`config.mk`:
```
export PLATFORM = ihp-sg13g2
export DESIGN_NAME = piso_bit_serializer
export DESIGN_NICKNAME = d
export VERILOG_FILES = /design/src/rtl/serializer_pkg.sv /design/src/rtl/ser_hold_slot.sv /design/src/rtl/piso_bit_serializer.sv
export SDC_FILE = /design/constraint.sdc
export NUM_CORES = 1
export LEC_CHECK = 0
export BUFFER_PORTS_ARGS = -buffer_cell sg13g2_buf_2
export CAP_MARGIN = 20
export CORE_UTILIZATION = 44
export DETAILED_ROUTE_END_ITERATION = 7
export PLACE_DENSITY_LB_ADDON = 0.15
export SLEW_MARGIN = 20
export SYNTH_ARGS = -nofsm -noshare
export SYNTH_HDL_FRONTEND = slang
export SYNTH_SLANG_ARGS = --single-unit
export TNS_END_PERCENT = 5
```
`constraint.sdc`:
```
create_clock -name clk -period 2.25 [get_ports clk]
set_clock_uncertainty 0.05 [all_clocks]
set_input_delay 0.45 -clock clk [delete_from_list [all_inputs] [get_ports clk]]
set_output_delay 0.45 -clock clk [all_outputs]
set_load 0.03 [all_outputs]
```
`src/rtl/serializer_pkg.sv`:
```
// Shared types and default sizing for the parallel-in/serial-out serializer.
package serializer_pkg;

   typedef enum logic {
      IDLE  = 1'b0,
      SHIFT = 1'b1
   } ser_state_t;

   localparam int SER_WIDTH = 8;
   localparam int SER_CNT_W = 8;

endpackage

```
`src/rtl/ser_hold_slot.sv`:
```
// One-entry holding register: a word is written on accept and released on drain.
module ser_hold_slot
   import serializer_pkg::*;
#(
   parameter int WIDTH = SER_WIDTH
)
(
   input  logic             clk,
   input  logic             reset_n,
   input  logic             accept,
   input  logic             drain,
   input  logic [WIDTH-1:0] data_in,
   output logic [WIDTH-1:0] data,
   output logic             full
);

   always_ff @(posedge clk or negedge reset_n) begin
      if (!reset_n)
         full <= 1'b0;
      else if (accept)
         full <= 1'b1;
      else if (drain)
         full <= 1'b0;
   end

   // Payload needs no reset; it is only observed while full is set.
   always_ff @(posedge clk) begin
      if (accept)
         data <= data_in;
   end

endmodule

```
`src/rtl/piso_bit_serializer.sv`:
```
// Parallel-in/serial-out serializer: one held word, shifted out one bit per shift_en strobe.
module piso_bit_serializer
   import serializer_pkg::*;
#(
   parameter int   WIDTH      = SER_WIDTH,
   parameter bit   MSB_FIRST  = 1'b1,
   parameter logic IDLE_LEVEL = 1'b0,
   parameter int   CNT_W      = SER_CNT_W
)
(
   input  logic             clk,
   input  logic             reset_n,
   input  logic [WIDTH-1:0] data_in,
   input  logic             data_valid,
   output logic             data_ready,
   input  logic             shift_en,
   output logic             dout,
   output logic             dout_valid,
   output logic             busy,
   output logic [CNT_W-1:0] words_sent
);

   localparam int BCW = (WIDTH > 2) ? $clog2(WIDTH) : 1;
   localparam logic [BCW-1:0] LAST_BIT = BCW'(WIDTH - 1);

   ser_state_t       state, state_next;
   logic [WIDTH-1:0] shift_reg;
   logic [WIDTH-1:0] hold_data;
   logic [BCW-1:0]   bit_cnt;
   logic             hold_full;
   logic             accept, drain;
   logic             load, advance, done;

   ser_hold_slot #(.WIDTH(WIDTH)) u_hold (
      .clk     (clk),
      .reset_n (reset_n),
      .accept  (accept),
      .drain   (drain),
      .data_in (data_in),
      .data    (hold_data),
      .full    (hold_full)
   );

   always_ff @(posedge clk or negedge reset_n) begin
      if (!reset_n)
         state <= IDLE;
      else
         state <= state_next;
   end

   always_comb begin
      done       = (state == SHIFT) && shift_en && (bit_cnt == LAST_BIT);
      advance    = (state == SHIFT) && shift_en && (bit_cnt != LAST_BIT);
      load       = hold_full && ((state == IDLE) || done);
      state_next = state;
      case (state)
         IDLE:    if (hold_full) state_next = SHIFT;
         SHIFT:   if (done && !hold_full) state_next = IDLE;
         default: state_next = IDLE;
      endcase
   end

   always_comb begin
      data_ready = !hold_full;
      accept     = data_valid && !hold_full;
      drain      = load;
      busy       = (state == SHIFT) || hold_full;
   end

   // A load on the completing strobe keeps dout_valid high, so words stream without a gap.
   always_ff @(posedge clk or negedge reset_n) begin
      if (!reset_n) begin
         shift_reg  <= '0;
         bit_cnt    <= '0;
         dout       <= IDLE_LEVEL;
         dout_valid <= 1'b0;
         words_sent <= '0;
      end else begin
         if (load) begin
            shift_reg  <= hold_data;
            bit_cnt    <= '0;
            dout       <= MSB_FIRST ? hold_data[WIDTH-1] : hold_data[0];
            dout_valid <= 1'b1;
         end else if (advance) begin
            shift_reg  <= MSB_FIRST ? (shift_reg << 1) : (shift_reg >> 1);
            bit_cnt    <= bit_cnt + BCW'(1);
            dout       <= MSB_FIRST ? shift_reg[WIDTH-2] : shift_reg[1];
         end else if (done) begin
            dout       <= IDLE_LEVEL;
            dout_valid <= 1'b0;
         end
         if (done)
            words_sent <= words_sent + CNT_W'(1);
      end
   end

endmodule
```
==> flow_metrics.py, run 1 <==
metrics = {
    "status": {
        "outcome": "completed",
    },
    "die": {
        "start_util_pct": 47.5,
        "rows": 18,
        "tap_cells": 0,
        "die_y_um": 108,
        "fp.dieW_um": 108,
        "ios": 24,
        "die-area_mm2": 0.0116,
        "core_mm2": 0.00490,
    },
    "layout": {
        "fin_nets": 174,
        "stdcell_area_mm2": 0.00275,
        "n_antenna_cell": 0,
        "area_growth_pct": 18.0,
        "layout-drive-gt1-share_pct": 21.6,
    },
    "global_routing": {
        "grt_pass1_wl_um": 5750,
        "grt_pass1_vias": 963,
        "track_usage_pct": 4.79,
        "grt_max_degree": 9,
        "antenna_found_initial": 0,
        "grt-ovfl-total": 0,
    },
    "sta": {
        "finalMaxSlewViolations": 0,
        "hold_viol": 0,
        "setup_viol": 0,
        "fin_crit_ps": 1290,
        "rsz0062_at_grt": "false",
        "relSlewSlack_pct": 88.1,
        "fin_tns_setup_ps": 0,
        "drv_fanout": 0,
        "fmax_mhz": 776,
        "fin_crit_sh_pct": 57.3,
        "worst_pin_slew_ps": 298,
    },
    "clocking": {
        "cts-root-buf": "buf_4",
        "cts_tree": "built",
        "clockBufferDepth": 2,
        "post-cts-setup-buffer-count": 0,
        "clock_sinks": 30,
        "clkTransAtPathRegs_ps": 40,
        "cts-htree-levels": 3,
        "ctsResizeCount": 0,
        "hold_buffers": 0,
        "cts_buffers": 9,
        "clk-insertion-delay-late_ps": 220,
    },
    "placement": {
        "port-buffer-count": 23,
        "place.gp.congestion": 0.474,
        "dpl-instance-area_mm2": 0.00260,
        "dp_hpwl_um": 2620,
    },
    "power": {
        "p_sw_share_pct": 23.6,
        "power_density_mw_per_mm2": 619,
        "netSwitchingPower_uw": 401,
        "p_clk_share_pct": 15.8,
        "pwr-share-comb_pct": 20.2,
        "p_leak_uw": 0.146,
        "pwr-share-seq_pct": 64.0,
        "intPower_uw": 1300,
        "ir_worst_vdd_uv": 3630,
    },
    "worst_setup_path": {
        "critPathSlowestCell": "dfrbpq_1",
        "crit_buf_inv": 2,
        "path_delay_family": "flip-flops",
        "crit_type": "reg2out",
        "worstPathCellList": "inv_1, nand2_1, buf_2",
        "startpoint_type": "register",
        "critPathMaxFanout": 8,
        "worstPathRequired_ps": 1750,
        "crit_arrival_ps": 790,
        "cp-end-kind": "primary output",
        "cp_slowest_stage_delay_ps": 270,
    },
    "synthesis": {
        "syn-instance-count": 118,
        "ys.flop_type": "dfrbpq_1",
        "synth_cell_types": 22,
        "ys_seq_elements": 30,
        "syn_area_mm2": 0.00233,
        "netlist.top_cell.by_area": "dfrbpq_1",
        "synthTopCellsByArea": "dfrbpq_1 (63%), o21ai_1 (5.9%), nand2_1 (4.1%)",
        "synth.most_common_cell": "dfrbpq_1",
        "yosys-top-cells-count": "dfrbpq_1 (30), o21ai_1 (15), nand2_1 (13)",
        "yosys_warnings": 1,
        "syn-mean-instance-area_um2": 19.7,
        "synth_top_area_share_pct": 63.2,
        "seq_area_frac_synth_pct": 63.2,
    },
    "route": {
        "num_vias": 901,
        "drc": 0,
        "routed.top_layer": "Metal4",
        "wl_per_cell_um": 21.6,
        "drtPass1Iterations": 4,
        "wl_metal2_um": 2000,
        "drtAntennaViolNets": 0,
        "drtIter0Drc": 53,
        "vias_per_cell": 5.56,
        "wirelength_um": 3500,
        "wl_metal4_um": 39,
        "route.metal3.wl_um": 1460,
    },
    "job": {
        "drv_cap": 0,
    },
    "worst_hold_path": {
        "min_path_type": "reg2reg",
    },
}
==> cell usage in the layout (no fill, tap or decap) <==
cell type | netlist | final
dfrbpq_1 | 30 | 30
mux2_1 | 4 | 4
nand2b_1 | 2 | 2
xor2_1 | 3 | 3
nand2_1 | 13 | 13
buf_4 | 0 | 9
nand2_2 | 1 | 1
buf_1 | 0 | 5
o21ai_1 | 15 | 15
nand3_1 | 6 | 6
nor2b_2 | 1 | 1
tiehi | 1 | 8
nand4_1 | 3 | 3
a21oi_1 | 4 | 4
nor2_1 | 3 | 3
a21o_1 | 1 | 1
a221oi_1 | 2 | 2
nor3_2 | 1 | 1
a22oi_1 | 6 | 6
inv_1 | 11 | 13
xnor2_1 | 6 | 6
buf_2 | 2 | 23
and2_1 | 1 | 1
nor2b_1 | 2 | 2
==> logic make-up after synthesis <==
logic type / share of synthesized area (%)
other: 0.312
buffers and inverters: 3.35
multiplexers: 3.12
flip-flops: 63.2
AO/OA/AOI/OAI: 12.0
XOR/XNOR: 5.62
AND/OR/NAND/NOR: 12.4
==> layout make-up <==
class                           count  area, um2
Fill cell                         277       2150
Sequential cell                    30       1470
Multi-Input combinational cell     74        771
Timing Repair Buffer               28        245
Clock buffer                        9        131
Inverter                           11       59.9
Tie cell                            8       58.1
Clock inverter                      2       10.9
==> final timing paths <==
| check | from | end | slack [ps] | depth (start not counted) |
|---|---|---|---|---|
| setup / recovery | u_hold.full$_DFFE_PN0P_ | busy | 960 | 3 |
| hold / removal | words_sent[7]$_DFFE_PN0P_ | words_sent[7]$_DFFE_PN0P_ | 230 | 1 |
| setup reg to reg | bit_cnt[0]$_DFFE_PN0P_ | shift_reg[3]$_DFFE_PN0P_ | 1080 | 4 |
| hold reg to reg | words_sent[7]$_DFFE_PN0P_ | words_sent[7]$_DFFE_PN0P_ | 230 | 1 |
| max in group asynchronous | reset_n | shift_reg[1]$_DFFE_PN0P_ | 1310 | 3 |
| min in group asynchronous | reset_n | dout$_DFFE_PN0P_ | 400 | 1 |
==> metal layers <==
| layer | vias to the layer above | global-route usage, % |
|---|---|---|
| Metal4 | 0 | 0 |
| Metal2 | 377 | 12.5 |
| Metal1 | 510 | - |
| Metal5 | - | 0 |
| Metal3 | 14 | 7.30 |
==> worst reg2reg max path, stage by stage, from the launching register on <==
cell and delay (ps):
dfrbpq_1 240, nand3_1 220, o21ai_1 320, nor2b_1 170, a221oi_1 40
==> through the flow <==
step / instances / total power [uW] / util, % / hold WS (ps) / setup WS, ps
3_3_place_gp: 151 / 1430 / 53.1 / 222 / 934
4_1_cts: 162 / 1720 / 56.0 / 235 / 943
6_report: 162 / 1700 / 56.0 / 229 / 961
5_1_grt: 162 / 1800 / 56.0 / 256 / 888
3_5_place_dp: 151 / 1440 / 53.1 / 222 / 927
2_1_floorplan: 125 / 1330 / - / 228 / 1110
==> power groups by stage <==
stage	clock network (uW)	registers [uW]	logic (uW)
global placement	0	1090	342
detailed placement	0	1100	349
floorplan	0	1120	211
global route	301	1100	391
CTS	278	1090	352
finish	269	1090	343
Power figures use the tool's default switching activity.
==> inputs of run 2 (changes only) <==
--- a/config.mk
+++ b/config.mk
@@ -5,6 +5,7 @@
 export SDC_FILE = /design/constraint.sdc
 export NUM_CORES = 1
 export LEC_CHECK = 0
+export ABC_AREA = 1
 export BUFFER_PORTS_ARGS = -buffer_cell sg13g2_buf_2
 export CAP_MARGIN = 20
 export CORE_UTILIZATION = 44
==> constraint.sdc (replaced) <==
create_clock -name clk -period 1 [get_ports clk]
set_clock_uncertainty 0.05 [all_clocks]
set_input_delay 0.2 -clock clk [delete_from_list [all_inputs] [get_ports clk]]
set_output_delay 0.2 -clock clk [all_outputs]
set_load 0.03 [all_outputs]
==> flow_metrics.py, run 2 <==
metrics = {
    "global_routing": {
        "track_usage_pct": 5.06,
        "grt_pass1_vias": 1000,
        "antenna_found_initial": 0,
        "grt_pass1_wl_um": 6000,
        "grt-ovfl-total": 0,
        "grt_max_degree": 9,
    },
    "sta": {
        "fmax_mhz": 1020,
        "setup_viol": 0,
        "hold_viol": 0,
        "rsz0062_at_grt": "true",
        "fin_ws_ps": 20.6,
        "relSlewSlack_pct": 92.0,
        "fin_crit_sh_pct": 97.9,
        "finalMaxSlewViolations": 0,
        "fin_crit_ps": 979,
        "drv_fanout": 0,
        "worst_pin_slew_ps": 200,
    },
    "die": {
        "start_util_pct": 47.3,
        "fp.dieW_um": 108,
        "tap_cells": 0,
        "core_mm2": 0.00490,
        "ios": 24,
        "die_y_um": 108,
        "die-area_mm2": 0.0116,
        "rows": 18,
    },
    "power": {
        "power_density_mw_per_mm2": 1450,
        "p_leak_uw": 0.143,
        "netSwitchingPower_uw": 1040,
        "ir_worst_vdd_uv": 17700,
        "pwr-share-comb_pct": 24.3,
        "p_sw_share_pct": 24.8,
        "finalPower_uw": 4190,
        "pwr-share-seq_pct": 59.2,
        "intPower_uw": 3150,
        "p_clk_share_pct": 16.5,
    },
    "clocking": {
        "cts_buffers": 9,
        "cts-htree-levels": 3,
        "cts_tree": "built",
        "clk-insertion-delay-late_ps": 220,
        "clock_sinks": 30,
        "post-cts-setup-buffer-count": 0,
        "clkTransAtPathRegs_ps": 40,
        "clockBufferDepth": 2,
        "cts-root-buf": "buf_4",
    },
    "route": {
        "drtAntennaViolNets": 0,
        "num_vias": 955,
        "drtPass1Iterations": 4,
        "wl_metal2_um": 2060,
        "wl_metal4_um": 42,
        "wl_per_cell_um": 20.7,
        "drc": 0,
        "route.metal3.wl_um": 1590,
        "wirelength_um": 3690,
        "drtIter0Drc": 43,
        "routed.top_layer": "Metal4",
        "vias_per_cell": 5.37,
    },
    "worst_setup_path": {
        "cp-end-kind": "register",
        "worstPathRequired_ps": 1050,
        "critPathMaxFanout": 5,
        "startpoint_type": "register",
        "crit_arrival_ps": 1030,
        "crit_type": "reg2reg",
    },
    "synthesis": {
        "yosys_warnings": 1,
        "yosys.area_share.simple_pct": 16.3,
        "yosys-top-cells-count": "dfrbpq_1 (30), nand2_1 (17), nand3_1 (13)",
        "ys_seq_elements": 30,
        "synth.most_common_cell": "dfrbpq_1",
        "seq_area_frac_synth_pct": 63.4,
        "synth_top_area_share_pct": 63.4,
        "syn_area_mm2": 0.00232,
        "yosys-mux-area-fraction_pct": 5.48,
        "synth-compound-area-share_pct": 6.88,
        "netlist.top_cell.by_area": "dfrbpq_1",
        "ys.flop_type": "dfrbpq_1",
        "synth_comb_area_leader": "simple AND/OR/NAND/NOR gates",
        "syn-instance-count": 119,
        "synth_cell_types": 23,
        "synthTopCellsByArea": "dfrbpq_1 (63%), mux2_1 (5.5%), nand2_1 (5.3%)",
        "synth_xor_area_share_pct": 3.76,
        "syn-mean-instance-area_um2": 19.5,
    },
    "layout": {
        "layout-drive-gt1-share_pct": 28.1,
        "stdcell_area_mm2": 0.00288,
        "fillCellCount": 255,
        "fin_nets": 185,
        "n_antenna_cell": 0,
        "final_util_pct": 58.9,
        "layout_common_cells": "buf_2 (31), dfrbpq_1 (27), nand2_1 (17), inv_1 (13), nand3_1 (13)",
        "layout_commonest_cell": "buf_2",
        "final_cells": 178,
        "area_growth_pct": 24.5,
    },
    "worst_hold_path": {
        "min_path_type": "in2reg",
    },
    "placement": {
        "dpl-instance-area_mm2": 0.00270,
        "dp_cells": 162,
        "dp_hpwl_um": 2840,
        "port-buffer-count": 23,
        "post-place-ws_ps": -12.6,
        "place.gp.congestion": 0.471,
    },
    "job": {
        "drv_cap": 0,
    },
    "status": {
        "outcome": "completed",
    },
}
## run 2: cell count changes in the layout (fill, tap and decap cells not counted), moves of 3 or more
cell / previous run / this run
nand4_1: 3 / 0
mux2_1: 4 / 7
buf_1: 5 / 11
dfrbpq_2: 0 / 3
o21ai_1: 15 / 5
nand3_1: 6 / 13
buf_2: 23 / 31
nand2_1: 13 / 17
dfrbpq_1: 30 / 27
## run 2: critical path: stages (launching register included)
cell,delay (ps)
dfrbpq_1,190
nand3_1,130
nor2_2,130
buf_2,140
nand3_1,110
xnor2_1,110
## run 2: layer usage
metal   vias up  GRT usage [%]
Metal1      529              -
Metal2      418           13.1
Metal3        8           7.75
Metal4        0              0
Metal5        -              0
## run 2: kinds of logic (layout without fill, tap and decap cells)
logic type,after synthesis,in the layout
xor+xnor,6,6
flops,30,30
buf+inv,15,67
other cells,1,8
compound gates,16,16
simple gates,44,44
mux,7,7
## run 2: final timing paths
kind / startpoint / cells after the start / slack, ps / to
setup reg to reg: bit_cnt[0]$_DFFE_PN0P_ / 5 / 20 / words_sent[2]$_DFFE_PN0P_
min in group asynchronous: reset_n / 1 / 150 / shift_reg[1]$_DFFE_PN0P_
hold / removal: data_in[0] / 3 / 110 / u_hold.data[0]$_DFFE_PP_
setup / recovery: bit_cnt[0]$_DFFE_PN0P_ / 5 / 20 / words_sent[2]$_DFFE_PN0P_
hold reg to reg: u_hold.data[0]$_DFFE_PP_ / 2 / 240 / u_hold.data[0]$_DFFE_PP_
max in group asynchronous: reset_n / 2 / 550 / bit_cnt[0]$_DFFE_PN0P_
## run 2: power groups by stage
stage / registers (uW) / logic (uW) / clock network, uW
global route: 2520 / 1120 / 760
CTS: 2480 / 1020 / 709
detailed placement: 2490 / 1020 / 0
global placement: 2480 / 998 / 0
floorplan: 2570 / 543 / 0
finish: 2480 / 1020 / 693
## run 2: metrics by stage
stage / hold WS, ps / setup TNS [ps]
after floorplan: 221 / 0
after global placement: 235 / 0
after detailed placement: 238 / -12.6
after CTS: 106 / 0
after global routing: 101 / -259
final: 112 / 0
## run 2: timing repair
action | in CTS | in global routing
setup endpoints to repair | 3 | 17
pin swaps | 2 | 0
hold buffers | 0 | 0
resized for setup | 0 | 5
## run 2: area by class of cell
cell class / instances / area [um2] / area share (%)
tie: 8 / 58.1 / 2.01
inverter: 13 / 74.4 / 2.58
multi-input combinational: 73 / 751 / 26.0
clock inverter: 2 / 10.9 / 0.377
timing repair buffer: 38 / 348 / 12.1
sequential: 30 / 1480 / 51.1
clock buffer: 14 / 167 / 5.79
